**src/rtl/lcd_pkg.sv**
```systemverilog
// lcd_pkg: shared ILI9341 opcodes, scheduler states, bus byte type and window-byte lookup
package lcd_pkg;

    localparam logic [7:0] CASET = 8'h2A;
    localparam logic [7:0] PASET = 8'h2B;
    localparam logic [7:0] RAMWR = 8'h2C;
    localparam int WIN_LEN = 11;

    typedef enum logic [2:0] {IDLE, WIN, PIX_HI, PIX_LO, CMD} state_t;

    typedef struct packed {
        logic       rs;
        logic [7:0] data;
    } lcd_byte_t;

    // Window preamble: CASET 0,0,w-1 then PASET 0,0,h-1 then RAMWR
    function automatic lcd_byte_t win_byte(input logic [3:0] idx, input logic [15:0] w_m1,
                                           input logic [15:0] h_m1);
        case (idx)
            4'd0:    return '{1'b0, CASET};
            4'd3:    return '{1'b1, w_m1[15:8]};
            4'd4:    return '{1'b1, w_m1[7:0]};
            4'd5:    return '{1'b0, PASET};
            4'd8:    return '{1'b1, h_m1[15:8]};
            4'd9:    return '{1'b1, h_m1[7:0]};
            4'd10:   return '{1'b0, RAMWR};
            default: return '{1'b1, 8'h00};
        endcase
    endfunction

endpackage

```
**src/rtl/lcd_out_reg.sv**
```systemverilog
// lcd_out_reg: one-entry valid/ready holding register feeding the bus writer
//   load_o           register may take a new byte this cycle (empty or being accepted)
//   in_valid_i/data  byte offered by the scheduler
//   bus_*            valid/ready handshake toward the bus writer
module lcd_out_reg (
    input  logic       clk,
    input  logic       rst_n,
    output logic       load_o,
    input  logic       in_valid_i,
    input  logic [8:0] in_data_i,
    input  logic       bus_ready_i,
    output logic       bus_valid_o,
    output logic [8:0] bus_data_o
);

    logic       valid_q;
    logic [8:0] data_q;

    assign load_o      = !valid_q || bus_ready_i;
    assign bus_valid_o = valid_q;
    assign bus_data_o  = data_q;

    always_ff @(posedge clk or negedge rst_n) begin
        if (!rst_n) begin
            valid_q <= 1'b0;
            data_q  <= '0;
        end else if (load_o) begin
            valid_q <= in_valid_i;
            if (in_valid_i) data_q <= in_data_i;
        end
    end

endmodule

```
**src/rtl/lcd_bus_scheduler.sv**
```systemverilog
// lcd_bus_scheduler: serialises window preamble, RGB565 pixels and vblank CPU command groups onto the ILI9341 byte bus
//   enable/vblank         writer ready / between-frames level
//   pix_*                 pixel stream (pix_sof marks first pixel of a frame)
//   cmd_*                 {rs,byte} command stream, cmd_last closes an atomic group
//   bus_*                 {rs,byte} toward the bus writer
//   frame_done/sync_err   end-of-frame pulse, sticky SOF misalignment flag (err_clr clears)
module lcd_bus_scheduler
    import lcd_pkg::*;
#(
    parameter int SCREEN_W = 320,
    parameter int SCREEN_H = 240
) (
    input  logic        clk,
    input  logic        rst_n,
    input  logic        enable,
    input  logic        vblank,
    input  logic        pix_valid,
    output logic        pix_ready,
    input  logic [15:0] pix_data,
    input  logic        pix_sof,
    input  logic        cmd_valid,
    output logic        cmd_ready,
    input  logic [8:0]  cmd_data,
    input  logic        cmd_last,
    output logic        bus_valid,
    input  logic        bus_ready,
    output logic [8:0]  bus_data,
    output logic        frame_done,
    output logic        sync_err,
    input  logic        err_clr
);

    localparam int NPIX = SCREEN_W * SCREEN_H;
    localparam int CW = NPIX > 1 ? $clog2(NPIX) : 1;
    localparam logic [15:0] W_M1 = 16'(SCREEN_W - 1);
    localparam logic [15:0] H_M1 = 16'(SCREEN_H - 1);

    state_t          st_q, st_d;
    logic [3:0]      idx_q, idx_d;
    logic [CW-1:0]   cnt_q, cnt_d;
    logic [7:0]      lat_q, lat_d;
    logic            fd_q, fd_d, err_q, err_set;
    logic            ld, emit;
    lcd_byte_t       ob;

    lcd_out_reg u_out (
        .clk        (clk),
        .rst_n      (rst_n),
        .load_o     (ld),
        .in_valid_i (emit),
        .in_data_i  (ob),
        .bus_ready_i(bus_ready),
        .bus_valid_o(bus_valid),
        .bus_data_o (bus_data)
    );

    always_comb begin
        st_d      = st_q;
        idx_d     = idx_q;
        cnt_d     = cnt_q;
        lat_d     = lat_q;
        fd_d      = 1'b0;
        err_set   = 1'b0;
        emit      = 1'b0;
        ob        = '0;
        pix_ready = 1'b0;
        cmd_ready = 1'b0;
        case (st_q)
            IDLE: if (enable) begin
                if (vblank && cmd_valid) begin
                    st_d = CMD;
                end else if (pix_valid && pix_sof) begin
                    st_d  = WIN;
                    idx_d = '0;
                    cnt_d = '0;
                end else if (pix_valid && ld) begin
                    // stray mid-frame pixel with no frame open: drop it and flag
                    pix_ready = 1'b1;
                    err_set   = 1'b1;
                end
            end
            WIN: if (ld) begin
                emit  = 1'b1;
                ob    = win_byte(idx_q, W_M1, H_M1);
                idx_d = idx_q + 1'b1;
                if (idx_q == 4'(WIN_LEN - 1)) st_d = PIX_HI;
            end
            PIX_HI: if (pix_valid) begin
                if (pix_sof && cnt_q != '0) begin
                    // new frame started early: leave the SOF pixel pending and resync
                    err_set = 1'b1;
                    st_d    = WIN;
                    idx_d   = '0;
                    cnt_d   = '0;
                end else if (ld) begin
                    emit  = 1'b1;
                    ob    = '{1'b1, pix_data[15:8]};
                    lat_d = pix_data[7:0];
                    st_d  = PIX_LO;
                end
            end
            PIX_LO: if (ld) begin
                emit      = 1'b1;
                ob        = '{1'b1, lat_q};
                pix_ready = 1'b1;
                if (cnt_q == CW'(NPIX - 1)) begin
                    fd_d = 1'b1;
                    st_d = IDLE;
                end else begin
                    cnt_d = cnt_q + 1'b1;
                    st_d  = PIX_HI;
                end
            end
            CMD: if (cmd_valid && ld) begin
                emit      = 1'b1;
                ob        = cmd_data;
                cmd_ready = 1'b1;
                if (cmd_last) st_d = IDLE;
            end
            default: st_d = IDLE;
        endcase
    end

    always_ff @(posedge clk or negedge rst_n) begin
        if (!rst_n) begin
            st_q  <= IDLE;
            idx_q <= '0;
            cnt_q <= '0;
            lat_q <= '0;
            fd_q  <= 1'b0;
            err_q <= 1'b0;
        end else begin
            st_q  <= st_d;
            idx_q <= idx_d;
            cnt_q <= cnt_d;
            lat_q <= lat_d;
            fd_q  <= fd_d;
            err_q <= err_set || (err_q && !err_clr);
        end
    end

    assign frame_done = fd_q;
    assign sync_err   = err_q;

endmodule

```
**config.mk**
```make
export PLATFORM = ihp-sg13g2
export DESIGN_NAME = lcd_bus_scheduler
export DESIGN_NICKNAME = d
export VERILOG_FILES = /design/src/rtl/lcd_pkg.sv /design/src/rtl/lcd_out_reg.sv /design/src/rtl/lcd_bus_scheduler.sv
export SDC_FILE = /design/constraint.sdc
export NUM_CORES = 1
export LEC_CHECK = 0
export ABC_AREA = 1
export BUFFER_PORTS_ARGS = -buffer_cell sg13g2_buf_1
export CAP_MARGIN = 20
export CORE_ASPECT_RATIO = 0.9
export CORE_MARGIN = 22
export CORE_UTILIZATION = 23
export CTS_CLUSTER_DIAMETER = 200
export DETAILED_ROUTE_END_ITERATION = 8
export SLEW_MARGIN = 20
export SYNTH_ARGS = -nofsm -noshare
export SYNTH_HDL_FRONTEND = slang
export SYNTH_SLANG_ARGS = --single-unit
```
**constraint.sdc**
```tcl
create_clock -name clk -period 1.4 [get_ports clk]
set_input_delay 0.14 -clock clk [delete_from_list [all_inputs] [get_ports clk]]
set_output_delay 0.14 -clock clk [all_outputs]
set_load 0.02 [all_outputs]
```
# Word-level counts from Yosys, hierarchy flattened
# Index checks and enable logic that the tools add are counted.
# op_classes
addsub	2
mul	0
div	0
magnitude_cmp	0
eq_ne	23
shifts	0
mux	50
bitwise_logic	1
reduce_logical	21
# ops
op	count
17-bit two-way mux	7
9-bit one-hot mux with 6 select lines	1
17-bit one-hot mux with 3 select lines	1
9-bit one-hot mux with 4 select lines	1
3-bit two-way mux	11
9-bit two-way mux	3
4-bit two-way mux	6
2-bit inequality test, second input constant	11
17-bit by 1-bit adder with 17-bit output, second input constant	1
17-bit == test, second input constant	1
17-bit nonzero test	1
3-bit one-hot mux with 5 select lines	1
1-bit two-way mux	14
4-bit one-hot mux with 3 select lines	1
9-bit AND reduction	1
4-bit by 3-bit == test with 1-bit output, second input constant	2
4-bit == test, second input constant	2
8-bit AND reduction	1
7-bit AND reduction	1
3-bit by 2-bit == test with 1-bit output, second input constant	2
1-bit logical AND	6
3-bit inequality test, second input constant	2
3-bit nonzero test	2
4-bit by 1-bit adder with 4-bit output, second input constant	1
other kinds (14)	17
# totals
regBits	44
latchBits	0
ram_bits	0
rom_bits	0
inputBits	35
wordCells	105
memories	0

# Longest topological paths before layout
# Gate-level depths: netlist of the first run.
# logic_depth
depth_word	9
depth_mapped	13
mapped_depth_nobuf	11

# Hierarchy
# From an unflattened synthesis of the first run, not the netlist that was laid out.
# hier_totals
hier_cells	327
hier_area_um2	4641.0
# modules_own_cells
mod	n_inst	cells_per_inst	area_per_inst_um2
lcd_bus_scheduler	1	284	3833.6
lcd_out_reg	1	43	807.4

# Least setup slack after synthesis of the first run
# OpenSTA, ideal clock, no wires.
# synth_path
kind	register to register
startpoint	register cnt_q[14]
endpoint	register u_out.data_q[6], in the netlist u_out.bus_data_o[6]
setup_ns	0.123
arrival_time_ns	1.197
path_slack_ns	0.080
stages_incl_launch_ff	12
path_buffers	1
cell_sequence	dfrbpq_1 > nor2_2 > nand3_1 > nor3_2 > nand2_2 > nand2_2 > nand3_1 > inv_4 > nand2_2 > buf_8 > nand2_2 > mux2_2
# synth_via
elab_chain_len	6
word_cells_on_any_way	9
classes_between	6 x mux; 3 x reduce/logical
# synth_lines
element	line	text
from (decl)	lcd_bus_scheduler.sv:40	logic [CW-1:0] cnt_q, cnt_d;
from (signal assigned)	lcd_bus_scheduler.sv:135	cnt_q <= cnt_d;
17-bit nonzero test (*)	lcd_bus_scheduler.sv:89	if (pix_sof && cnt_q != '0) begin
1-bit logical AND (*)	lcd_bus_scheduler.sv:89	
1-bit two-way mux	lcd_bus_scheduler.sv:89	
1-bit two-way mux	lcd_bus_scheduler.sv:88	PIX_HI: if (pix_valid) begin
1-bit one-hot mux with 3 select lines	lcd_bus_scheduler.sv:68	case (st_q)
2-bit AND reduction (no source line)	n/a	
to (signal assigned)	lcd_out_reg.sv:29	if (in_valid_i) data_q <= in_data_i;
to (decl)	lcd_out_reg.sv:17	logic [8:0] data_q;
# Every way passes the cells marked *; elsewhere a longest branch is shown, timed or not.
# A chain may end at the register's enable or synchronous reset.

# Worst setup path after layout of the first run
# layout_path
startpoint	register cnt_q[6]
endpoint	register cnt_q[10]
# layout_via
elab_chain_len	4
word_cells_on_any_way	10
classes_between	1 x add/sub; 3 x eq/ne; 3 x mux; 3 x reduce/logical
# layout_lines
element	line
17-bit by 1-bit adder with 17-bit output / 17-bit nonzero test (equally long branches)	lcd_bus_scheduler.sv:110, lcd_bus_scheduler.sv:89
17-bit two-way mux / 1-bit logical AND (equally long branches)	lcd_bus_scheduler.sv:106, lcd_bus_scheduler.sv:89
17-bit two-way mux / 2-bit inequality test (equally long branches)	n/a
17-bit one-hot mux with 3 select lines / 8-bit AND reduction (equally long branches)	n/a
# Several ways; a longest one is shown, not always the timed one. The select of a mux whose other input is x is not followed.

==> impl_metrics.json, run 1 <==
{
  "cts_made_buffers": 9,
  "area.growth.synth_to_final_pct": 27.8,
  "timing_max_transition_violations_final": 0,
  "setup_repair_after_global_routing_missed_its_margin": "true",
  "metal3_wirelength_mm": 4.24,
  "core-area_mm2": 0.0196,
  "synth.net_count": 341,
  "drt-pass1-iter-count": 4,
  "fp_rows": 35,
  "well_taps": 0,
  "cts_buffer_depth": 2,
  "post_route_setup_tns_ns": 0,
  "fin_crit_sh_pct": 95.8,
  "wirelength_metal2_mm": 5.52,
  "clk_pin_slew_worst_paths_ns": 0.03,
  "fin_nets": 470,
  "die_h_um": 178,
  "pin_count_of_the_biggest_net_entering_global_routing": 9,
  "timing.max_cap.violations": 0,
  "yosysWarnings": 1,
  "dr_total_vias": 2514,
  "endpoint_kind": "flip-flop",
  "syn_area_mm2": 0.00458,
  "via_to_cell_ratio": 5.75,
  "die_width_um": 193,
  "leakage_nw": 889,
  "avgSynthCellArea_um2": 15.0,
  "cts-hold-fix-buffers": 0,
  "min_clock_period_post_route_ns": 1.34,
  "initial_utilization_pct": 23.3,
  "drt_iter0_drc": 87,
  "timing.fmax_mhz": 746,
  "synth.distinct_cells": 29,
  "post-place-ws_ns": -0.0874,
  "synth-seq-area-share_pct": 47.1,
  "worst_slew_pin_slew_ns": 0.234,
  "finalClockSkew_ns": 0.00192,
  "drtAntennaViolNets": 0,
  "final_cell_count_no_fill": 437,
  "clock-sinks": 44,
  "insertedDiodeCount": 0,
  "total_setup_violations_reported_at_the_end_of_the_flow": 0,
  "pin_count": 49,
  "routed_wirelength_mm": 10.0,
  "finalHoldViolCount": 0,
  "source_to_sink_clock_delay_at_the_later_pin_of_the_worst_skew_pair_ns": 0.17,
  "cts_htree_levels": 3,
  "yosys_register_bits": 44,
  "avgRoutedWirePerCell_um": 22.9,
  "finalPower_mw": 5.40,
  "irDropWorstVdd_mv": 24.6,
  "grt_overflow_total": 0,
  "worstPathMaxFanout": 8,
  "post-route-util_pct": 29.8,
  "number_of_antenna_violations_at_the_first_check_in_global_routing": 0,
  "status": "completed",
  "fanout_violations": 0,
  "fill_cells": 1327,
  "port_buffers": 48,
  "gp_congestion": 0.499,
  "remaining_drc_errors": 0,
  "worst_slack_ns": 0.0590,
  "first_global_vias": 2444,
  "worst_slew_margin_rel_pct": 90.7,
  "pwr_density_cell_mw_per_mm2": 923,
  "dp.cells": 407,
  "layout-drive-gt1-share_pct": 20.1,
  "required_time_at_the_worst_slack_endpoint_ns": 1.45,
  "clock_tree.root_cell": "buf_8",
  "arrival_ns": 1.39,
  "grt_util_all_layers_pct": 3.90,
  "dp_hpwl_mm": 7.96,
  "first_pass_grt_wire_length_mm": 15.1,
  "timing.hold.worst.class": "input pin to flip-flop",
  "criticalPathCategory": "flip-flop to flip-flop",
  "metal4WireLength_um": 261,
  "crit_path_start_kind": "flip-flop",
  "die_area_mm2": 0.0343,
  "cts_tree": "done",
  "synthesis.instances": 306
}
[sequential cells by signal, indices dropped and copies added, names as in the netlist]
| register | count |
|---|---|
| st_q | 3 |
| cnt_q | 17 |
| u_out.bus_data_o | 9 |
| idx_q | 4 |
| u_out.bus_valid_o | 1 |
| sync_err | 1 |
| lat_q | 8 |
| frame_done | 1 |
[per-layer routing]
metal	vias to the layer above	track usage (%)	part of all wire, %
Metal1	1338	-	-
Metal2	1118	9.98	55
Metal3	58	5.92	42
Metal4	0	0.225	2.6
Metal5	-	0	0
[Yosys cell counts]
cell type  instances  area (um^2)
nand3b_1           4         50.8
nand3_1           25          227
nor2_2             5         54.4
o21ai_1           22          200
nand2_1           31          225
nor3_1             7         63.5
a221oi_1           2         29.0
nor3_2             4         65.3
nand2_2            4         43.5
a22oi_1            7         75.9
nor2b_1            4         36.3
dfrbpq_1          44         2160
inv_1             32          174
buf_4              3         43.5
inv_2              6         43.5
a21oi_1           40          363
inv_4              2         21.8
nand2b_2           1         14.5
buf_1              3         21.8
nor2_1            31          225
and3_1             2         25.4
a21oi_2            2         29.0
a21o_1             1         12.7
mux2_2            10          200
nand2b_1           3         27.2
buf_8              2         47.2
nand4_1            6         65.3
xnor2_1            1         14.5
nor4_1             2         21.8
[timing repair]
action / 4_1_cts / 5_1_grt
endpoints found under the hold margin: 0 / 0
pin swaps: 0 / 18
setup endpoints to repair: 30 / 39
gates resized for setup: 2 / 41
gates cloned: 0 / 0
setup buffers: 1 / 17
[cell families after synthesis]
group	count (synthesis)	share of synthesized area [%]
and+or+nand+nor	129	25.0
AOI/OAI and AO/OA	74	15.5
buffers and inverters	48	7.69
DFF	44	47.1
muxes	10	4.36
xor gates and xnor gates	1	0.317
[cell usage in the layout, fill, tap and decap left out, types with 3 or more instances in the layout]
cell type,count
nor3_2,6
nand3b_1,4
mux2_2,10
buf_1,108
nand3_1,25
buf_2,9
dfrbpq_2,11
nor3_1,5
dfrbpq_1,33
buf_4,3
inv_2,7
nand2_2,8
inv_1,35
nor2_1,27
nand2_1,27
a21oi_1,38
a22oi_1,7
buf_8,15
nand2b_1,3
nand4_1,6
o21ai_1,22
nor2_2,9
a21oi_2,4
[worst paths after layout]
| kind | startpoint | endpoint | slack [ns] | depth (start not counted) |
|---|---|---|---|---|
| worst max-delay path | cnt_q[6] | cnt_q[10] | 0.06 | 11 |
| worst min-delay path | pix_data[7] | lat_q[7] | 0.17 | 2 |
| worst max register to register | cnt_q[6] | cnt_q[10] | 0.06 | 11 |
| worst min register to register | u_out.bus_data_o[0] | u_out.bus_data_o[0] | 0.30 | 2 |
| max in group asynchronous | rst_n | cnt_q[9] | 0.77 | 3 |
| min in group asynchronous | rst_n | u_out.bus_data_o[3] | 0.30 | 1 |
[stage by stage]
| step | hold WS [ns] | area (um^2) |
|---|---|---|
| 2_1_floorplan | 0.237 | 4580 |
| 6_report | 0.169 | 5850 |
| 3_3_place_gp | 0.289 | 5280 |
| 3_5_place_dp | 0.292 | 5280 |
| 4_1_cts | 0.157 | 5540 |
| 5_1_grt | 0.153 | 5850 |
[layout make-up]
class                      instances  area, um^2  share of cell area (%)
sequential                        44        2180                    37.2
multi-input combinational        214        2140                    36.6
timing repair buffer             126        1050                    18.0
inverter                          40         249                    4.25
clock buffer                       9         212                    3.63
clock inverter                     4        21.8                   0.372
[power breakdown]
part | internal [mW] | switching, mW
Clock | 0.481 | 0.326
Sequential | 2.24 | 0.151
Combinational | 1.03 | 1.17
Total | 3.75 | 1.65
[worst max-delay path, cell delays in order (launching register included)]
cell and delay, ns:
dfrbpq_2 0.19, nand2_1 0.06, nor2_2 0.06, nand3_1 0.15, buf_1 0.12, nor4_2 0.16
nand2_1 0.08, nor2b_2 0.09, buf_8 0.09, buf_1 0.07, a21oi_1 0.10, nor3_2 0.06
(Power assumes the default switching activity.)
==> run 2: changes to the inputs <==
--- a/config.mk
+++ b/config.mk
@@ -13,6 +13,7 @@
 export CORE_UTILIZATION = 23
 export CTS_CLUSTER_DIAMETER = 200
 export DETAILED_ROUTE_END_ITERATION = 8
+export REMOVE_ABC_BUFFERS = 1
 export SLEW_MARGIN = 20
 export SYNTH_ARGS = -nofsm -noshare
 export SYNTH_HDL_FRONTEND = slang
==> run 2 against run 1 <==
Fmax fell by 3.1%. Final cell count fell by 3.7%. Largest power group unchanged. Via count fell by 2.4%. Hold slack improved by 0.0014 ns. Core utilization fell by 0.99 points. Clock skew barely moved. Critical path depth did not move. Setup slack got worse by 0.043 ns. Register-to-register slack got worse by 0.04 ns.
==> impl_metrics.json, run 2 (same netlist as run 1, synthesis figures left out) <==
{
  "via_to_cell_ratio": 5.83,
  "clk_pin_slew_worst_paths_ns": 0.03,
  "layout-drive-gt1-share_pct": 19.5,
  "port_buffers": 48,
  "switchingPower_mw": 1.63,
  "insertedDiodeCount": 0,
  "endpoint_kind": "flip-flop",
  "die_area_mm2": 0.0343,
  "routed_wirelength_mm": 9.95,
  "drt_iter0_drc": 94,
  "irDropWorstVdd_mv": 14.2,
  "remaining_drc_errors": 0,
  "worst_slack_ns": 0.0163,
  "total_setup_violations_reported_at_the_end_of_the_flow": 0,
  "power.share.switching_pct": 30.9,
  "status": "completed",
  "post-place-ws_ns": -0.00485,
  "finalHoldViolCount": 0,
  "worstPathMaxFanout": 4,
  "first_global_vias": 2488,
  "setup_repair_after_global_routing_missed_its_margin": "true",
  "grt_util_all_layers_pct": 3.95,
  "cts_tree": "done",
  "power.clock.fraction_pct": 15.5,
  "area.growth.synth_to_final_pct": 23.6,
  "timing.fmax_mhz": 723,
  "metal3_wirelength_mm": 4.33,
  "flip_flop_count_of_the_largest_register_all_copies_and_words_added": 17,
  "highest-signal-layer": "Metal4",
  "fill_cells": 1324,
  "leakage_nw": 900,
  "post-route-util_pct": 28.8,
  "source_to_sink_clock_delay_at_the_later_pin_of_the_worst_skew_pair_ns": 0.17,
  "cell_area_after_layout_mm2": 0.00566,
  "arrival_ns": 1.42,
  "intPower_mw": 3.63,
  "registers.top_by_ff_count": "cnt_q",
  "dr_total_vias": 2454,
  "finalClockSkew_ns": 0.00239,
  "worst_slew_pin_slew_ns": 0.224,
  "avgRoutedWirePerCell_um": 23.6,
  "number_of_antenna_violations_at_the_first_check_in_global_routing": 0,
  "cts_made_buffers": 9,
  "first_pass_grt_wire_length_mm": 15.4,
  "pin_count": 49,
  "criticalPathCategory": "flip-flop to flip-flop",
  "fanout_violations": 0,
  "die_width_um": 193,
  "cts_htree_levels": 3,
  "metal4WireLength_um": 233,
  "dp.cells": 391,
  "post_route_setup_tns_ns": 0,
  "pwr-share-seq_pct": 45.6,
  "clock_tree.root_cell": "buf_8",
  "fin_crit_sh_pct": 98.8,
  "crit_path_start_kind": "flip-flop",
  "initial_utilization_pct": 23.3,
  "grt_overflow_total": 0,
  "die_h_um": 178,
  "timing_max_transition_violations_final": 0,
  "wirelength_metal2_mm": 5.38,
  "mostFrequentLayoutCell": "buf_1",
  "fp_rows": 35,
  "pin_count_of_the_biggest_net_entering_global_routing": 9,
  "placement.cell_area_mm2": 0.00519,
  "final_cell_count_no_fill": 421,
  "well_taps": 0,
  "required_time_at_the_worst_slack_endpoint_ns": 1.44,
  "dp_hpwl_mm": 7.99,
  "mostFrequentLayoutCells": "buf_1, a21oi_1, dfrbpq_1, inv_1, nor2_1",
  "drtAntennaViolNets": 0,
  "min_clock_period_post_route_ns": 1.38,
  "worst_slew_margin_rel_pct": 91.1,
  "fin_nets": 454,
  "gp_congestion": 0.493,
  "holdWs_ns": 0.170,
  "pwr-share-comb_pct": 39.0,
  "timing.hold.worst.class": "input pin to flip-flop",
  "timing.max_cap.violations": 0,
  "pwr_density_cell_mw_per_mm2": 930,
  "finalPower_mw": 5.26,
  "core-area_mm2": 0.0196,
  "clock-sinks": 44,
  "drt-pass1-iter-count": 4,
  "cts_buffer_depth": 2
}
## run 2: changes by cell type in the layout (fill, tap and decap cells not counted), sizes merged
cell	change
buf	-16
## run 2: path summary, 6_finish.rpt
| path | start | to | slack [ns] | cells past startpoint |
|---|---|---|---|---|
| max in group asynchronous | rst_n | cnt_q[6] | 0.75 | 3 |
| worst max register to register | cnt_q[6] | cnt_q[14] | 0.02 | 11 |
| worst min-delay path | pix_data[5] | lat_q[5] | 0.17 | 2 |
| worst min register to register | cnt_q[10] | cnt_q[10] | 0.30 | 2 |
| worst max-delay path | cnt_q[6] | cnt_q[14] | 0.02 | 11 |
| min in group asynchronous | rst_n | lat_q[3] | 0.29 | 1 |
## run 2: repair_timing
item                       4_1_cts  5_1_grt
hold buffers                     0        0
setup buffers                    1       16
pin swaps                        0       14
gates resized for setup          0       31
setup endpoints to repair        4       38
hold endpoints to repair         0        0
## run 2: area by class of cell
type	count	area, um^2	share of cell area, %
Timing Repair Buffer	110	896	15.8
Sequential cell	44	2170	38.4
Multi-Input combinational cell	214	2110	37.3
Clock inverter	4	21.8	0.385
Clock buffer	9	212	3.75
Inverter	40	243	4.30
## run 2: worst max-delay path, cell delays in order (launching register included)
cell and delay (ns):
dfrbpq_2 0.20, nand2_2 0.06, nor2_2 0.07, nand3_1 0.15
nor3_2 0.14, nand3_1 0.18, nor2_2 0.12, buf_1 0.09
inv_2 0.03, a21oi_2 0.05, nand3_1 0.09, o21ai_1 0.05
## run 2: power groups by stage
stage	sequential, mW	clock [mW]	combinational (mW)
floorplan	2.45	0	1.07
global placement	2.39	0	1.80
detailed placement	2.40	0	1.84
CTS	2.39	0.831	1.86
global route	2.44	0.883	2.26
finish	2.40	0.814	2.05
## run 2: layer usage
layer   track usage [%]  up-vias
Metal5                0        -
Metal4                0        0
Metal3             6.46       55
Metal2             9.71     1090
Metal1                -     1309
